$ cat src/rtl/stream_demux_1_2.sv
// Registered 1-to-2 stream demultiplexer: each input beat is steered to channel A or B
// by its select bit, through a one-entry register slice per channel with a delivered-beat counter.
module stream_demux_1_2 #(
  parameter int DATA_WIDTH = 8,
  parameter int CNT_WIDTH  = 16
) (
  input  logic                  clk,
  input  logic                  rst,
  input  logic [DATA_WIDTH-1:0] in_data,
  input  logic                  in_sel,
  input  logic                  in_valid,
  output logic                  in_ready,
  output logic [DATA_WIDTH-1:0] a_data,
  output logic                  a_valid,
  input  logic                  a_ready,
  output logic [DATA_WIDTH-1:0] b_data,
  output logic                  b_valid,
  input  logic                  b_ready,
  output logic [CNT_WIDTH-1:0]  a_count,
  output logic [CNT_WIDTH-1:0]  b_count
);

  logic a_free;
  logic b_free;
  logic a_load;
  logic b_load;
  logic a_drain;
  logic b_drain;

  // A slice can take a beat when empty or when its current beat leaves this cycle,
  // so a stalled channel only back-pressures beats addressed to it.
  assign a_free   = !a_valid || a_ready;
  assign b_free   = !b_valid || b_ready;
  assign in_ready = in_sel ? b_free : a_free;

  assign a_load  = in_valid && !in_sel && a_free;
  assign b_load  = in_valid &&  in_sel && b_free;
  assign a_drain = a_valid && a_ready;
  assign b_drain = b_valid && b_ready;

  always_ff @(posedge clk) begin
    if (rst) begin
      a_valid <= 1'b0;
      a_data  <= '0;
      a_count <= '0;
    end else begin
      if (a_load) begin
        a_data  <= in_data;
        a_valid <= 1'b1;
      end else if (a_drain) begin
        a_valid <= 1'b0;
      end
      if (a_drain) begin
        a_count <= a_count + CNT_WIDTH'(1);
      end
    end
  end

  always_ff @(posedge clk) begin
    if (rst) begin
      b_valid <= 1'b0;
      b_data  <= '0;
      b_count <= '0;
    end else begin
      if (b_load) begin
        b_data  <= in_data;
        b_valid <= 1'b1;
      end else if (b_drain) begin
        b_valid <= 1'b0;
      end
      if (b_drain) begin
        b_count <= b_count + CNT_WIDTH'(1);
      end
    end
  end

endmodule

$ cat config.mk
export PLATFORM = ihp-sg13g2
export DESIGN_NAME = stream_demux_1_2
export DESIGN_NICKNAME = d
export VERILOG_FILES = /design/src/rtl/stream_demux_1_2.sv
export SDC_FILE = /design/constraint.sdc
export NUM_CORES = 1
export LEC_CHECK = 0
export BUFFER_PORTS_ARGS = -buffer_cell sg13g2_buf_1
export CAP_MARGIN = 20
export CORE_MARGIN = 20
export CORE_UTILIZATION = 58
export DETAILED_ROUTE_END_ITERATION = 12
export PLACE_DENSITY = 0.89
export RECOVER_POWER = 100
export SYNTH_ARGS = -nofsm -noshare
export SYNTH_HDL_FRONTEND = slang
export SYNTH_SLANG_ARGS = --single-unit
$ cat constraint.sdc
create_clock -name clk -period 2.85 [get_ports clk]
set_input_delay 0.1425 -clock clk [delete_from_list [all_inputs] [get_ports clk]]
set_output_delay 0.1425 -clock clk [all_outputs]
set_load 0.01 [all_outputs]
$ cat ihp-sg13g2_excerpts/config.mk
# Some lines of ihp-sg13g2/config.mk
# The design's config.mk overrides what is set with ?=.
export DONT_USE_CELLS += \
sg13g2_lgcp_1 \
sg13g2_sighold \
sg13g2_slgcp_1 \
sg13g2_dfrbp_2
export IO_PLACER_V ?= Metal2
export IO_PLACER_H ?= Metal3
export MIN_ROUTING_LAYER    ?= Metal2
export MAX_ROUTING_LAYER    ?= Metal5
$ cat ihp-sg13g2_excerpts/tech.lef
# Some lines of ihp-sg13g2/lef/sg13g2_tech.lef
LAYER Metal1
  TYPE ROUTING ;
  DIRECTION HORIZONTAL ;
  PITCH 0.42 ;
  WIDTH 0.16 ;
END Metal1
LAYER Metal2
  TYPE ROUTING ;
  DIRECTION VERTICAL ;
  PITCH 0.48 ;
  WIDTH 0.20 ;
END Metal2
LAYER Metal3
  TYPE ROUTING ;
  DIRECTION HORIZONTAL ;
  PITCH 0.42 ;
  WIDTH 0.20 ;
END Metal3
LAYER Metal4
  TYPE ROUTING ;
  DIRECTION VERTICAL ;
  PITCH 0.48 ;
  WIDTH 0.20 ;
END Metal4
LAYER Metal5
  TYPE ROUTING ;
  DIRECTION HORIZONTAL ;
  PITCH 0.42 ;
  WIDTH 0.20 ;
END Metal5
# Some lines of ihp-sg13g2/lef/sg13g2_stdcell.lef
SITE CoreSite
  CLASS CORE ;
  SIZE 0.48 BY 3.78 ;
END CoreSite
$ cat ihp-sg13g2_excerpts/setRC.tcl
# Some lines of ihp-sg13g2/setRC.tcl
# Resistance in kohm and capacitance in pF, per um of wire. Final timing uses extracted values instead.
set_layer_rc -layer Metal2 -resistance 2.53519E-03 -capacitance 1.69121E-04
set_layer_rc -layer Metal3 -resistance 1.54329E-03 -capacitance 1.82832E-04
set_layer_rc -layer Metal4 -resistance 6.31424E-04 -capacitance 1.66454E-04
set_layer_rc -layer Metal5 -resistance 6.84051E-04 -capacitance 8.57431E-05
set_wire_rc -signal -resistance 2.07259E-03 -capacitance 1.73072E-04
set_wire_rc -clock -resistance 2.48603E-03 -capacitance 1.44812E-04
$ cat ihp-sg13g2_excerpts/cells.lib
/* Excerpt of the cell library that the flow read, with its values unchanged. It holds, for a
   selection of cell families, the type with the most instances after synthesis (run 1). Some cells
   of the worst setup path after layout (run 1) are included. Delay tables are given for some arcs
   of that path. Everything else is left out. */
/* ihp-sg13g2/lib/sg13g2_stdcell_typ_1p20V_25C.lib */
library (sg13g2_stdcell_typ_1p20V_25C) {
  delay_model : table_lookup;
  capacitive_load_unit (1,pf);
  leakage_power_unit : "1pW";
  time_unit : "1ns";
  voltage_unit : "1V";
  input_threshold_pct_fall : 50;
  input_threshold_pct_rise : 50;
  nom_temperature : 25;
  nom_voltage : 1.2;
  output_threshold_pct_fall : 50;
  output_threshold_pct_rise : 50;
  slew_lower_threshold_pct_fall : 20;
  slew_lower_threshold_pct_rise : 20;
  slew_upper_threshold_pct_fall : 80;
  slew_upper_threshold_pct_rise : 80;
  operating_conditions (sg13g2_stdcell_typ_1p20V_25C) {
    process : 1;
    temperature : 25;
    voltage : 1.2;
  }
  lu_table_template (TIMING_DELAY_7x7ds1) {
    variable_1 : input_net_transition;
    variable_2 : total_output_net_capacitance;
  }
  cell (sg13g2_a21oi_1) {
    area : 9.072;
    cell_leakage_power : 114.477;
    pin (Y) {
      direction : "output";
      function : "!((A1*A2)+B1)";
      timing () {
        related_pin : "A2";
        timing_sense : negative_unate;
        timing_type : combinational;
        cell_rise (TIMING_DELAY_7x7ds1) {
          index_1 ("0.0186, 0.0966, 0.174, 0.3294, 0.6408, 1.263, 2.5074");
          index_2 ("0.001, 0.0234, 0.039, 0.0648, 0.108, 0.18, 0.3");
          values ( \
            "0.0549455, 0.186451, 0.276798, 0.42621, 0.675843, 1.09195, 1.7847", \
            "0.0831245, 0.219637, 0.310125, 0.459486, 0.709508, 1.12567, 1.81979", \
            "0.100136, 0.247476, 0.338835, 0.488364, 0.738427, 1.15533, 1.84734", \
            "0.12236, 0.296557, 0.393826, 0.546295, 0.796906, 1.21322, 1.90683", \
            "0.149599, 0.375366, 0.487611, 0.654506, 0.914106, 1.33362, 2.02739", \
            "0.180584, 0.486707, 0.627909, 0.826543, 1.11728, 1.56075, 2.26428", \
            "0.221985, 0.635455, 0.826465, 1.08257, 1.43728, 1.94731, 2.70578" \
          );
        }
      }
    }
    pin (A1) {
      direction : "input";
      capacitance : 0.00301392;
    }
    pin (A2) {
      direction : "input";
      capacitance : 0.00304949;
    }
    pin (B1) {
      direction : "input";
      capacitance : 0.00287829;
    }
  }
  cell (sg13g2_dfrbpq_1) {
    area : 48.9888;
    cell_leakage_power : 510.516;
    pin (Q) {
      direction : "output";
      function : "IQ";
    }
    pin (CLK) {
      direction : "input";
      capacitance : 0.00276968;
    }
    pin (D) {
      direction : "input";
      capacitance : 0.00141962;
    }
    pin (RESET_B) {
      direction : "input";
      capacitance : 0.00508666;
    }
    ff (IQ,IQN) {
      clear : "RESET_B'";
      clocked_on : "CLK";
      next_state : "D";
    }
  }
  cell (sg13g2_nand2_1) {
    area : 7.2576;
    cell_leakage_power : 81.2456;
    pin (Y) {
      direction : "output";
      function : "!(A*B)";
    }
    pin (A) {
      direction : "input";
      capacitance : 0.00288593;
    }
    pin (B) {
      direction : "input";
      capacitance : 0.00297812;
    }
  }
  cell (sg13g2_nand3_1) {
    area : 9.072;
    pin (Y) {
      direction : "output";
      function : "!(A*B*C)";
      timing () {
        related_pin : "B";
        timing_sense : negative_unate;
        timing_type : combinational;
        cell_fall (TIMING_DELAY_7x7ds1) {
          index_1 ("0.0186, 0.0966, 0.174, 0.3294, 0.6408, 1.263, 2.5074");
          index_2 ("0.001, 0.0234, 0.039, 0.0648, 0.108, 0.18, 0.3");
          values ( \
            "0.0533148, 0.188643, 0.281644, 0.435409, 0.692412, 1.12095, 1.83511", \
            "0.0793009, 0.223065, 0.316535, 0.470481, 0.727995, 1.15692, 1.87092", \
            "0.0964369, 0.254611, 0.349713, 0.504202, 0.761771, 1.19054, 1.9057", \
            "0.119542, 0.308527, 0.411013, 0.569884, 0.82877, 1.25777, 1.97299", \
            "0.151558, 0.395689, 0.514605, 0.689952, 0.960926, 1.39386, 2.10871", \
            "0.19783, 0.52577, 0.675432, 0.886294, 1.19177, 1.65365, 2.38264", \
            "0.268195, 0.709684, 0.911292, 1.18024, 1.55747, 2.09096, 2.88425" \
          );
        }
      }
    }
    pin (A) {
      direction : "input";
      capacitance : 0.00287977;
    }
    pin (B) {
      direction : "input";
      capacitance : 0.00300949;
    }
    pin (C) {
      direction : "input";
      capacitance : 0.00297917;
    }
  }
  cell (sg13g2_nor2_1) {
    area : 7.2576;
    cell_leakage_power : 82.9235;
    pin (Y) {
      direction : "output";
      function : "!(A+B)";
    }
    pin (A) {
      direction : "input";
      capacitance : 0.00304068;
    }
    pin (B) {
      direction : "input";
      capacitance : 0.00291906;
    }
  }
  cell (sg13g2_o21ai_1) {
    area : 9.072;
    cell_leakage_power : 126.64;
    pin (Y) {
      direction : "output";
      function : "!((A1+A2)*B1)";
    }
    pin (A1) {
      direction : "input";
      capacitance : 0.00337155;
    }
    pin (A2) {
      direction : "input";
      capacitance : 0.0033406;
    }
    pin (B1) {
      direction : "input";
      capacitance : 0.00320963;
    }
  }
  cell (sg13g2_or3_1) {
    area : 12.7008;
    pin (X) {
      direction : "output";
      function : "(A+B+C)";
      timing () {
        related_pin : "B";
        timing_sense : positive_unate;
        timing_type : combinational;
        cell_fall (TIMING_DELAY_7x7ds1) {
          index_1 ("0.0186, 0.0966, 0.174, 0.3294, 0.6408, 1.263, 2.5074");
          index_2 ("0.001, 0.0234, 0.039, 0.0648, 0.108, 0.18, 0.3");
          values ( \
            "0.128107, 0.203094, 0.240933, 0.300179, 0.396809, 0.556906, 0.823261", \
            "0.156272, 0.231527, 0.269774, 0.328907, 0.425563, 0.585704, 0.852069", \
            "0.177169, 0.254006, 0.292505, 0.351961, 0.448708, 0.608977, 0.87564", \
            "0.209146, 0.28931, 0.328312, 0.388304, 0.485781, 0.645965, 0.91237", \
            "0.253286, 0.340232, 0.380473, 0.440705, 0.538595, 0.699444, 0.966367", \
            "0.31122, 0.411361, 0.453286, 0.516435, 0.613602, 0.774322, 1.04102", \
            "0.38955, 0.50993, 0.557556, 0.623937, 0.725409, 0.886033, 1.15326" \
          );
        }
      }
    }
    pin (A) {
      direction : "input";
      capacitance : 0.00259423;
    }
    pin (B) {
      direction : "input";
      capacitance : 0.00252763;
    }
    pin (C) {
      direction : "input";
      capacitance : 0.00240308;
    }
  }
}
# Word level (Yosys, flattened, before mapping)
# Cells that the tools add are included.
dict set report classes {
  n_reduce_logical 13
  n_addsub 2
  n_mux 5
}
# cell count
set ops {}
lappend ops {{adder 16 x 1 -> 16 bit, second input constant} 2}
lappend ops {{logical AND 1 bit} 6}
lappend ops {{two-way mux 1 bit} 5}
lappend ops {{nonzero test 2 bit} 2}
lappend ops {{logical NOT 1 bit} 3}
lappend ops {{logical OR 1 bit} 2}
dict set report totals {
  regBits 50
  out_inout_bits 51
  wordCells 26
  input_bits 14
}

# Depth between registers and ports, before layout
# Gate-level depths: netlist (run 1).
dict set report depth {
  word_depth 4
  ltp_mapped 6
  mapped_depth_nobuf 4
}

# Worst setup path after synthesis (run 1)
# No wires, ideal clock.
dict set report synth_path {
  path_type {register to register}
  from {register b_count[0]}
  to {register b_count[12]}
  path_stages_with_launch 6
  required_time_ns 2.724
  path_slack_ns 1.841
  n_path_buf 1
  arrival_time_ns 0.882
  setup_ns 0.126
  synth_period_minus_slack_ns 1.009
  path_cell_list {dfrbpq_1 and4_1 buf_8 and4_2 nand4_1 a21oi_1}
}
dict set report synth_via {
  elab_chain_len 1
}
# element line_no
set synth_lines {}
lappend synth_lines {{from (decl)} 20} ;# output logic [CNT_WIDTH-1:0] b_count
lappend synth_lines {{from (signal assigned)} 72} ;# b_count <= b_count + CNT_WIDTH'(1);
lappend synth_lines {{adder 16 x 1 -> 16 bit} 72}
# Every way passes these cells.
# A chain may end at the register's enable or synchronous reset.

# Worst setup path in the final report (run 1)
dict set report layout_path {
  from {register a_valid}
  to {register a_count[8]}
}
dict set report layout_via {
  elab_chain_len 1
}
# element line_no
set layout_lines {}
lappend layout_lines {{from (decl)} 14} ;# output logic a_valid,
lappend layout_lines {{from (signal assigned)} 43} ;# a_valid <= 1'b0;
lappend layout_lines {{from (signal assigned)} 49} ;# a_valid <= 1'b1;
lappend layout_lines {{from (signal assigned)} 51} ;# a_valid <= 1'b0;
lappend layout_lines {{logical AND 1 bit} 38} ;# assign a_drain = a_valid && a_ready;
lappend layout_lines {{to (signal assigned)} 54} ;# a_count <= a_count + CNT_WIDTH'(1);
lappend layout_lines {{to (decl)} 19} ;# output logic [CNT_WIDTH-1:0] a_count,
# Every way passes these cells.

# Cells and area after synthesis (run 1), for the excerpt's cell types
# cell count area_um2
set synth_cell_usage {}
lappend synth_cell_usage {dfrbpq_1 50 2449.4}
lappend synth_cell_usage {nand2_1 24 174.2}
lappend synth_cell_usage {a21oi_1 22 199.6}
lappend synth_cell_usage {nor2_1 20 145.2}
lappend synth_cell_usage {o21ai_1 12 108.9}
lappend synth_cell_usage {nand3_1 11 99.8}
lappend synth_cell_usage {or3_1 6 76.2}
lappend synth_cell_usage {{other types (20)} 95 1195.7}
lappend synth_cell_usage {total 240 4448.9}

# Cell delays on the worst setup path of the routed design (run 1)
# Extracted parasitics: loads include the wires, and delays are computed at the effective capacitance, not at the whole load.
dict set report layout_launch {
  path_type {register to register}
  launch_clk_at_ns 0.2300
}
# cell pins edge_in_out wire_delay_in_ns input_transition_ns fanout load_cap_pF arc_delay_ns
set layout_path_arcs {}
lappend layout_path_arcs {dfrbpq_1 {CLK to Q} {rise to rise} 0.0000 0.0496 6 0.0275 0.2478}
lappend layout_path_arcs {and4_1 {A to X} {rise to rise} 0.0003 0.1172 7 0.0295 0.2518}
lappend layout_path_arcs {nand3_1 {B to Y} {rise to fall} 0.0003 0.1368 8 0.0369 0.3208}
lappend layout_path_arcs {or3_1 {B to X} {fall to fall} 0.0003 0.3216 1 0.0038 0.2174}
lappend layout_path_arcs {a21oi_1 {A2 to Y} {fall to rise} 0.0000 0.0416 1 0.0021 0.0700}
dict set report layout_capture {
  arrival_time_ns 1.3388
  required_time_ns 2.9578
  path_slack_ns 1.6189
}

==> impl_metrics.csv, run 1 <==
group,metric,value,unit
timing,timing.final.crit_period,1.23,ns
cts,root_buffer,"buf_4",
cts,clk_pin_slew,0.05,ns
timing,timing.final.crit_share,43.2,%
cts,hold_buffers,0,
worst_hold_path,min_path_type,"input port to register",
critical_path,crit_chain,"and4_1 > nand3_1 > or3_1 > a21oi_1",
synthesis,synth_largest_area_cell,"dfrbpq_1",
pwr,seqPwrFrac,74.4,%
floorplan,nWellTaps,0,
worst_hold_path,min_to,"b_data[0]",
grt,metal2_usage,19.3,%
route,viasPerCell,5.34,
route,drc,0,
synthesis,synthCells,240,
synthesis,netlist_area,0.00445,mm²
timing,clock.fmax,0.812,GHz
grt,grt_pass1_vias,2008,
worst_hold_path,holdPathStages,3,
floorplan,start_util,61.2,%
critical_path,rr_endpoint,"a_count[8]",
cts,cts_tree,"done",
synthesis,ys_seq_area_share,55.1,%
grt,use_metal4,0,%
layout,post_route_cells_drive_above_1_share,3.55,%
outcome,status,"finished clean",
layout,syn_to_final_growth,19.9,%
cts,postCtsSetupRepairBufs,0,
floorplan,dieArea,0.0163,mm²
grt,busiest_layer,"Metal2",
synthesis,synth_top_cell_area_share,55.1,%
cts,htree_levels,3,
timing,hold_viol_final,0,
route,routed_wl,7.96,mm
pwr,switching_share,14.9,%
timing,rsz0062_at_grt,"false",
critical_path,cpMaxStageDelayCell,"nand3_1",
timing,worst_slew_pin_slew,0.322,ns
run,maxCapViolCount,0,
cts,cts_buffer_depth,2,
timing,relSlewSlack,87.2,%
cts,cts.sink_count,50,
critical_path,cp_max_fo,8,
route,drt_iter0_drc,72,
pwr,ir_drop,1.82,mV
critical_path,timing.rr.start,"a_valid",
floorplan,rows,22,
worst_hold_path,hold_path_startpoint,"in_data[0]",
synthesis,ys_warn_count,1,
pwr,switching_power,0.000194,W
synthesis,dominantRegCellSynth,"dfrbpq_1",
placement,gp_congestion,0.521,
timing,finClkSkew,0.00425,ns
critical_path,r2r.worst_path.cells,4,
pwr,combPwrFrac,4.3,%
floorplan,core-area,0.00726,mm²
grt,gr-usage-all-layers,7.14,%
placement,hpwl,6.38,mm
critical_path,end_kind,"register",
pwr,clock_power_share,21.3,%
pwr,p_leak,136,nW
cts,cts-buffers-inserted,9,
pwr,p_per_area,244,mW/mm²
critical_path,crit_family,"simple AND/OR/NAND/NOR gates",
critical_path,max_stage_delay,0.32,ns
placement,portBuffers,64,
placement,dp.cells,351,
timing,tns,0,ns
layout,nets,376,
cts,clk_latency,0.23,ns
synthesis,synthDistinctLibCells,27,
cts,cts-resized-gates,0,
grt,antenna_found_initial,0,
route,vias,1954,
grt,grt_overflow,0,
timing,setup_violations,0,
timing,whs,0.0916,ns
synthesis,synth_top_cells_by_area,"dfrbpq_1 (55%), a21oi_1 (4.5%), mux2_1 (4.5%), nand2_1 (3.9%), nand4_1 (3.4%)",
critical_path,critPathBufInv,0,
route,antenna_left,0,
grt,grt_pass1_wl,12.8,mm
grt,grt_use_metal3,10.4,%
floorplan,ioPinCount,65,
timing,drv_slew,0,
critical_path,reg2reg_slack,1.62,ns
pwr,internal-power,0.00111,W
floorplan,die_h,128,µm
critical_path,arrival,1.34,ns
critical_path,worstPathRequired,2.96,ns
grt,grt_start_max_net_pins,9,
route,wire_per_inst,21.7,µm
critical_path,worst-setup-path-type,"register to register",
layout,final_cells,366,
synthesis,synth_seq_cells,50,
layout,n_fill_cell,364,
floorplan,die_w,128,µm
synthesis,syn_area_per_cell,18.5,µm²
timing,fanout_violations,0,
critical_path,crit_path_start_kind,"register",
layout,antenna_cells,0,
layout,final_util,73.4,%
route,dr.pass1.iters,4,
power by group through the flow:
stage | combinational, W | sequential [W] | clock [W]
finish | 0.0000562 | 0.000967 | 0.000277
global route | 0.0000625 | 0.000966 | 0.000321
CTS | 0.0000559 | 0.000967 | 0.000286
detailed placement | 0.0000556 | 0.000981 | 0
global placement | 0.0000548 | 0.000980 | 0
floorplan | 0.0000333 | 0.000982 | 0
layer usage:
metal   wire length [µm]  share of wire (%)
Metal2              4460                 56
Metal3              3370                 42
Metal5                 0                  0
Metal4               133                1.7
final cells by class:
cell class                      instances  area, µm²  share of cell area [%]
Sequential cell                        50       2450                    45.9
Tie cell                               50        363                    6.81
Clock inverter                          6       32.7                   0.612
Clock buffer                            9        131                    2.45
Multi-Input combinational cell        172       1790                    33.6
Inverter                                4       21.8                   0.408
Timing Repair Buffer                   75        544                    10.2
placed cells by master (no fill, tap or decap):
cell      count
nor2_1       20
and2_1        4
nor2b_1      10
or2_1         2
inv_1        10
nand3b_1      5
a21oi_1      22
buf_1        75
nand2b_1      2
dfrbpq_1     50
buf_4         9
xnor2_1       8
and4_1        4
nor4_1        2
and4_2        2
mux2_1       11
and3_1        1
nand3_1      11
or3_1         6
o21ai_1      12
nand2_1      24
xor2_1       10
nand4_1      14
and2_2        2
tiehi        50
Yosys cell counts (8+ instances only):
cell	count
nand4_1	14
nor2_1	20
nand3_1	11
nor2b_1	10
dfrbpq_1	50
buf_1	8
a21oi_1	22
o21ai_1	12
nand2_1	24
xnor2_1	8
xor2_1	10
mux2_1	11
how the worst max path moves through the flow:
| stage | from | cells past startpoint | end | slack (ns) |
|---|---|---|---|---|
| floorplan | b_count[0] | 5 | b_count[12] | 1.84 |
| global placement | b_ready | 5 | b_count[8] | 1.66 |
| global route | b_valid | 4 | b_count[13] | 1.53 |
| CTS | a_valid | 4 | a_count[8] | 1.62 |
| detailed placement | a_ready | 5 | a_count[8] | 1.61 |
| finish | a_valid | 4 | a_count[8] | 1.62 |
sequential cells by signal (all words and copies together) (netlist names):
register  cells
b_data        8
a_data        8
a_count      16
a_valid       1
b_valid       1
b_count      16
stage by stage:
stage,total power (W),worst slack [ns],area (µm²)
2_1_floorplan,0.00102,1.84,4800
3_3_place_gp,0.00104,1.66,5210
3_5_place_dp,0.00104,1.61,5210
4_1_cts,0.00131,1.62,5370
5_1_grt,0.00135,1.53,5330
6_report,0.00130,1.62,5330
cells by family (layout without fill, tap and decap cells):
logic type	Yosys count	in the layout	share of synthesized area (%)
other	1	50	0.163
buffers and inverters	17	94	3.71
DFF	50	50	55.1
AOI/OAI and AO/OA	34	34	6.93
and+or+nand+nor	109	109	23.8
muxes	11	11	4.49
xor gates and xnor gates	18	18	5.87
worst min-delay path, cell delays in order:
cell and delay (ns):
buf_1 0.06, nand2_1 0.04, a21oi_1 0.05
(Power assumes the default switching activity.)
==> inputs of run 2 (changes only) <==
Settings changed: CORE_UTILIZATION 58 to 48, PLACE_DENSITY 0.89 to 0.79.
Clock period 2.85 ns to 1.1 ns, I/O delays scaled along.
==> run 2 against run 1 <==
  * Flip-flop and latch count stayed put
  * Clock skew is 0.0015 ns higher
  * Final area increased by 7.1%
  * Fmax increased by 18%
  * Critical path type unchanged
==> impl_metrics.csv, run 2 (synthesis gave the netlist of run 1 again) <==
group,metric,value,unit
outcome,status,"finished clean",
critical_path,max_stage_delay,0.23,ns
critical_path,end_kind,"register",
placement,pre_cts_slack,0.0455,ns
pwr,p_leak,210,nW
grt,antenna_found_initial,0,
critical_path,timing.rr.start,"b_count[1]",
timing,setup_ws,0.0541,ns
timing,setup_violations,0,
cts,root_buffer,"buf_4",
critical_path,crit_path_start_kind,"register",
floorplan,start_util,51.1,%
layout,largestRegisters,"a_count (16), b_count (16)",
floorplan,nWellTaps,0,
critical_path,crit_chain,"and4_2 > nand3_1 > buf_2 > or3_1 > a21oi_1",
floorplan,core-area,0.00871,mm²
critical_path,arrival,1.16,ns
grt,grt_pass1_wl,13.0,mm
critical_path,crit_cells,5,
timing,relSlewSlack,91.7,%
floorplan,rows,24,
timing,finClkSkew,0.00572,ns
timing,hold_viol_final,0,
pwr,p_per_area,596,mW/mm²
placement,hpwl,6.71,mm
critical_path,worstPathRequired,1.22,ns
critical_path,worst-setup-path-type,"register to register",
placement,gp_congestion,0.523,
route,vias,2070,
route,routed_wl,8.39,mm
timing,whs,0.0248,ns
layout,antenna_cells,0,
route,wire_per_inst,21.0,µm
pwr,ir_drop,9.64,mV
pwr,power,0.00341,W
floorplan,die_h,136,µm
route,antenna_left,0,
cts,cts-buffers-inserted,9,
grt,grt_overflow,0,
critical_path,crit_path_end,"b_count[8]",
route,viasPerCell,5.19,
timing,timing.final.crit_period,1.05,ns
route,drc,0,
cts,cts_buffer_depth,2,
route,wl_metal2,4.68,mm
run,maxCapViolCount,0,
timing,fanout_violations,0,
cts,htree_levels,3,
route,drt_iter0_drc,101,
grt,gr-usage-all-layers,6.42,%
cts,clk_latency,0.24,ns
floorplan,dieArea,0.0186,mm²
placement,portBuffers,64,
critical_path,reg2reg_slack,0.05,ns
cts,clk_pin_slew,0.05,ns
floorplan,die_w,136,µm
timing,clock.fmax,0.956,GHz
critical_path,critPathBufInv,1,
critical_path,r2r.worst_path.cells,5,
grt,grt_start_max_net_pins,9,
layout,final_cells,399,
placement,dp.cells,374,
critical_path,cpMaxStageDelayCell,"and4_2",
critical_path,crit_family,"simple AND/OR/NAND/NOR gates",
route,dr_wl_metal3,3.51,mm
critical_path,cp_max_fo,6,
layout,layout.cells.most_common,"buf_1",
route,dr.pass1.iters,5,
layout,syn_to_final_growth,28.3,%
cts,cts.sink_count,50,
floorplan,ioPinCount,65,
cts,cts_tree,"done",
layout,nets,409,
critical_path,crit_start,"b_count[1]",
route,dr_wl_metal4,202,µm
worst_hold_path,min_path_type,"input port to register",
timing,drv_slew,0,
grt,grt_pass1_vias,2049,
route,highest_layer,"Metal5",
timing,worst_slew_pin_slew,0.207,ns
layout,layout_common_cells,"buf_1 (96), tiehi (50), dfrbpq_1 (44), nand2_1 (24), a21oi_1 (22)",
timing,timing.final.crit_share,95.1,%
layout,post_route_cells_drive_above_1_share,7.27,%
critical_path,rr_endpoint,"b_count[8]",
==> run 2: through the flow <==
stage / area [µm²] / util [%] / TNS, ns
2_1_floorplan: 4800 / - / 0
3_3_place_gp: 5390 / 61.9 / 0
3_5_place_dp: 5390 / 61.9 / 0
4_1_cts: 5670 / 65.1 / 0
5_1_grt: 5710 / 65.6 / -0.0361
6_report: 5710 / 65.6 / 0
==> run 2: worst min path at each step <==
stage	from	endpoint	slack, ns	cells past startpoint
6_report	rst	a_data[7]	0.02	2
5_1_grt	rst	a_data[7]	0.02	2
4_1_cts	in_data[3]	b_data[3]	0.002	3
3_5_place_dp	in_data[2]	b_data[2]	0.24	3
3_3_place_gp	in_data[0]	b_data[0]	0.23	3
2_1_floorplan	in_data[0]	b_data[0]	0.16	2
==> run 2: area by class of cell <==
type | count | area, µm²
Sequential cell | 50 | 2460
Multi-Input combinational cell | 172 | 1820
Clock inverter | 6 | 32.7
Fill cell | 453 | 3000
Inverter | 4 | 21.8
Clock buffer | 9 | 131
Timing Repair Buffer | 108 | 878
Tie cell | 50 | 363
==> run 2: routing by layer <==
| layer | vias up | global-route usage [%] |
|---|---|---|
| Metal1 | 1137 | - |
| Metal2 | 888 | 17.4 |
| Metal3 | 43 | 9.32 |
| Metal4 | 2 | 0 |
| Metal5 | - | 0 |
==> run 2: report_power, final <==
group	switching, W	internal, W
clock	0.000407	0.000318
combinational	0.0000967	0.0000826
sequential	0.00000994	0.00249
==> run 2: what timing repair did <==
item                       4_1_cts  5_1_grt
setup endpoints to repair        0        9
hold buffers                     7        1
hold endpoints to repair         7        1
setup buffers                    0        2
resized for setup                0       10
==> inputs of run 3 (changes only) <==
Settings changed: REMOVE_ABC_BUFFERS set to 1.
==> run 3 against run 2 <==
  * Global-route usage hardly changed
  * Flip-flop and latch count unchanged
  * Combinational power shrank 2%
  * Sequential power barely moved
  * First-iteration DRC count down 5.9%
  * Fmax increased by 1.3%
  * Worst setup slack improved by 0.014 ns
  * Die area unchanged
  * Wire length increased by 0.97%
  * Via count fell by 2.8%
  * Critical path type unchanged
==> impl_metrics.csv, run 3 (synthesis gave the netlist of run 1 again) <==
group,metric,value,unit
timing,hold_viol_final,0,
run,maxCapViolCount,0,
route,routed_wl,8.47,mm
critical_path,end_kind,"register",
pwr,p_per_area,602,mW/mm²
timing,rsz0062_at_grt,"false",
grt,antenna_found_initial,0,
cts,cts_tree,"done",
outcome,status,"finished clean",
route,viasPerCell,5.16,
grt,grt_pass1_vias,2106,
route,drt_iter0_drc,95,
timing,tns,0,ns
timing,setup_violations,0,
layout,post_route_cells_drive_above_1_share,7.44,%
cts,cts-buffers-inserted,9,
grt,grt_overflow,0,
placement,portBuffers,64,
route,dr.pass1.iters,4,
floorplan,core-area,0.00871,mm²
cts,cts_buffer_depth,2,
worst_hold_path,holdPathStages,3,
pwr,switching_power,0.000506,W
layout,final_cells,390,
placement,gp_congestion,0.522,
layout,antenna_cells,0,
timing,finClkSkew,0.00693,ns
grt,gr-usage-all-layers,6.41,%
floorplan,die_h,136,µm
timing,relSlewSlack,92.4,%
pwr,switching_share,14.9,%
critical_path,r2r.worst_path.cells,4,
placement,dp.cells,368,
timing,timing.final.crit_period,1.03,ns
route,wl_metal2,4.88,mm
floorplan,die_w,136,µm
grt,grt_pass1_wl,13.1,mm
route,antenna_left,0,
floorplan,start_util,51.1,%
pwr,ir_drop,5.54,mV
critical_path,cp_max_fo,5,
route,vias,2013,
route,wire_per_inst,21.7,µm
cts,cts.sink_count,50,
floorplan,ioPinCount,65,
layout,largestRegisters,"a_count (16), b_count (16)",
critical_path,arrival,1.13,ns
critical_path,crit_path_start_kind,"register",
worst_hold_path,min_path_type,"input port to register",
layout,nets,400,
timing,clock.fmax,0.969,GHz
timing,fanout_violations,0,
cts,clk_pin_slew,0.05,ns
floorplan,nWellTaps,0,
critical_path,worst-setup-path-type,"register to register",
route,dr_wl_metal4,94,µm
cts,htree_levels,3,
cts,root_buffer,"buf_4",
layout,layout_common_cells,"buf_1 (88), tiehi (50), dfrbpq_1 (44), nand2_1 (24), a21oi_1 (22)",
timing,drv_slew,0,
pwr,seqPwrFrac,73.7,%
pwr,internal-power,0.00289,W
pwr,clock_power_share,21.1,%
route,drc,0,
pwr,combPwrFrac,5.2,%
floorplan,rows,24,
route,dr_wl_metal3,3.50,mm
floorplan,dieArea,0.0186,mm²
cts,clk_latency,0.23,ns
layout,syn_to_final_growth,26.7,%
timing,timing.final.crit_share,93.9,%
critical_path,worstPathRequired,1.20,ns
placement,hpwl,6.70,mm
pwr,p_leak,213,nW
layout,n_fill_cell,463,
layout,layout.cells.most_common,"buf_1",
timing,worst_slew_pin_slew,0.191,ns
grt,grt_start_max_net_pins,9,
## run 3: changes by cell type in the layout (fill, tap and decap cells not counted), sizes merged
cell,change
dlygate4sd3,-2
buf,-7
## run 3: power by group through the flow
stage / Combinational (W) / Sequential [W] / Clock [W]
finish: 0.000175 / 0.00250 / 0.000716
CTS: 0.000172 / 0.00250 / 0.000743
floorplan: 0.0000699 / 0.00255 / 0
global route: 0.000194 / 0.00250 / 0.000800
detailed placement: 0.000160 / 0.00254 / 0
global placement: 0.000158 / 0.00254 / 0
## run 3: cell type report
class / count / area, µm² / area share (%)
multi-input cells: 172 / 1830 / 32.4
inverters: 4 / 21.8 / 0.386
clock inverters: 6 / 32.7 / 0.580
flip-flops and latches: 50 / 2460 / 43.7
tie cells: 50 / 363 / 6.44
repair buffers: 99 / 802 / 14.2
clock buffers: 9 / 131 / 2.32
## run 3: final timing paths
check                           startpoint          end  slack, ns
worst max-delay path            b_count[8]  b_count[12]       0.07
worst min-delay path            in_data[0]    b_data[0]       0.02
worst max register to register  b_count[8]  b_count[12]       0.07
worst min register to register   b_data[1]    b_data[1]       0.30
## run 3: critical path: stages (launching register included)
cell,delay (ns)
dfrbpq_1,0.23
and4_2,0.22
and4_2,0.22
nand4_1,0.13
a21oi_1,0.11
## run 3: repair_timing
item | in CTS | in global routing
hold endpoints to repair | 5 | 1
resized for setup | 0 | 6
setup buffers | 0 | 1
endpoints found under the setup margin | 0 | 2
hold buffers | 5 | 1
## run 3: metrics by stage
stage	area, µm²	hold WS (ns)	setup slack [ns]	power (W)	utilization, %
after floorplan	4660	0.108	0.0192	0.00262	-
after CTS	5600	0.00186	0.0519	0.00341	64.3
after global routing	5640	0.00989	0.00341	0.00349	64.7
after detailed placement	5360	0.239	0.0752	0.00270	61.5
final	5640	0.0185	0.0676	0.00339	64.7
after global placement	5360	0.232	0.102	0.00269	61.5
## run 3: routing by layer
metal / up-vias / share of wire [%] / track usage, %
Metal1: 1112 / - / -
Metal2: 882 / 58 / 17.3
Metal3: 19 / 41 / 9.34
Metal4: 0 / 1.1 / 0
Metal5: - / 0 / 0
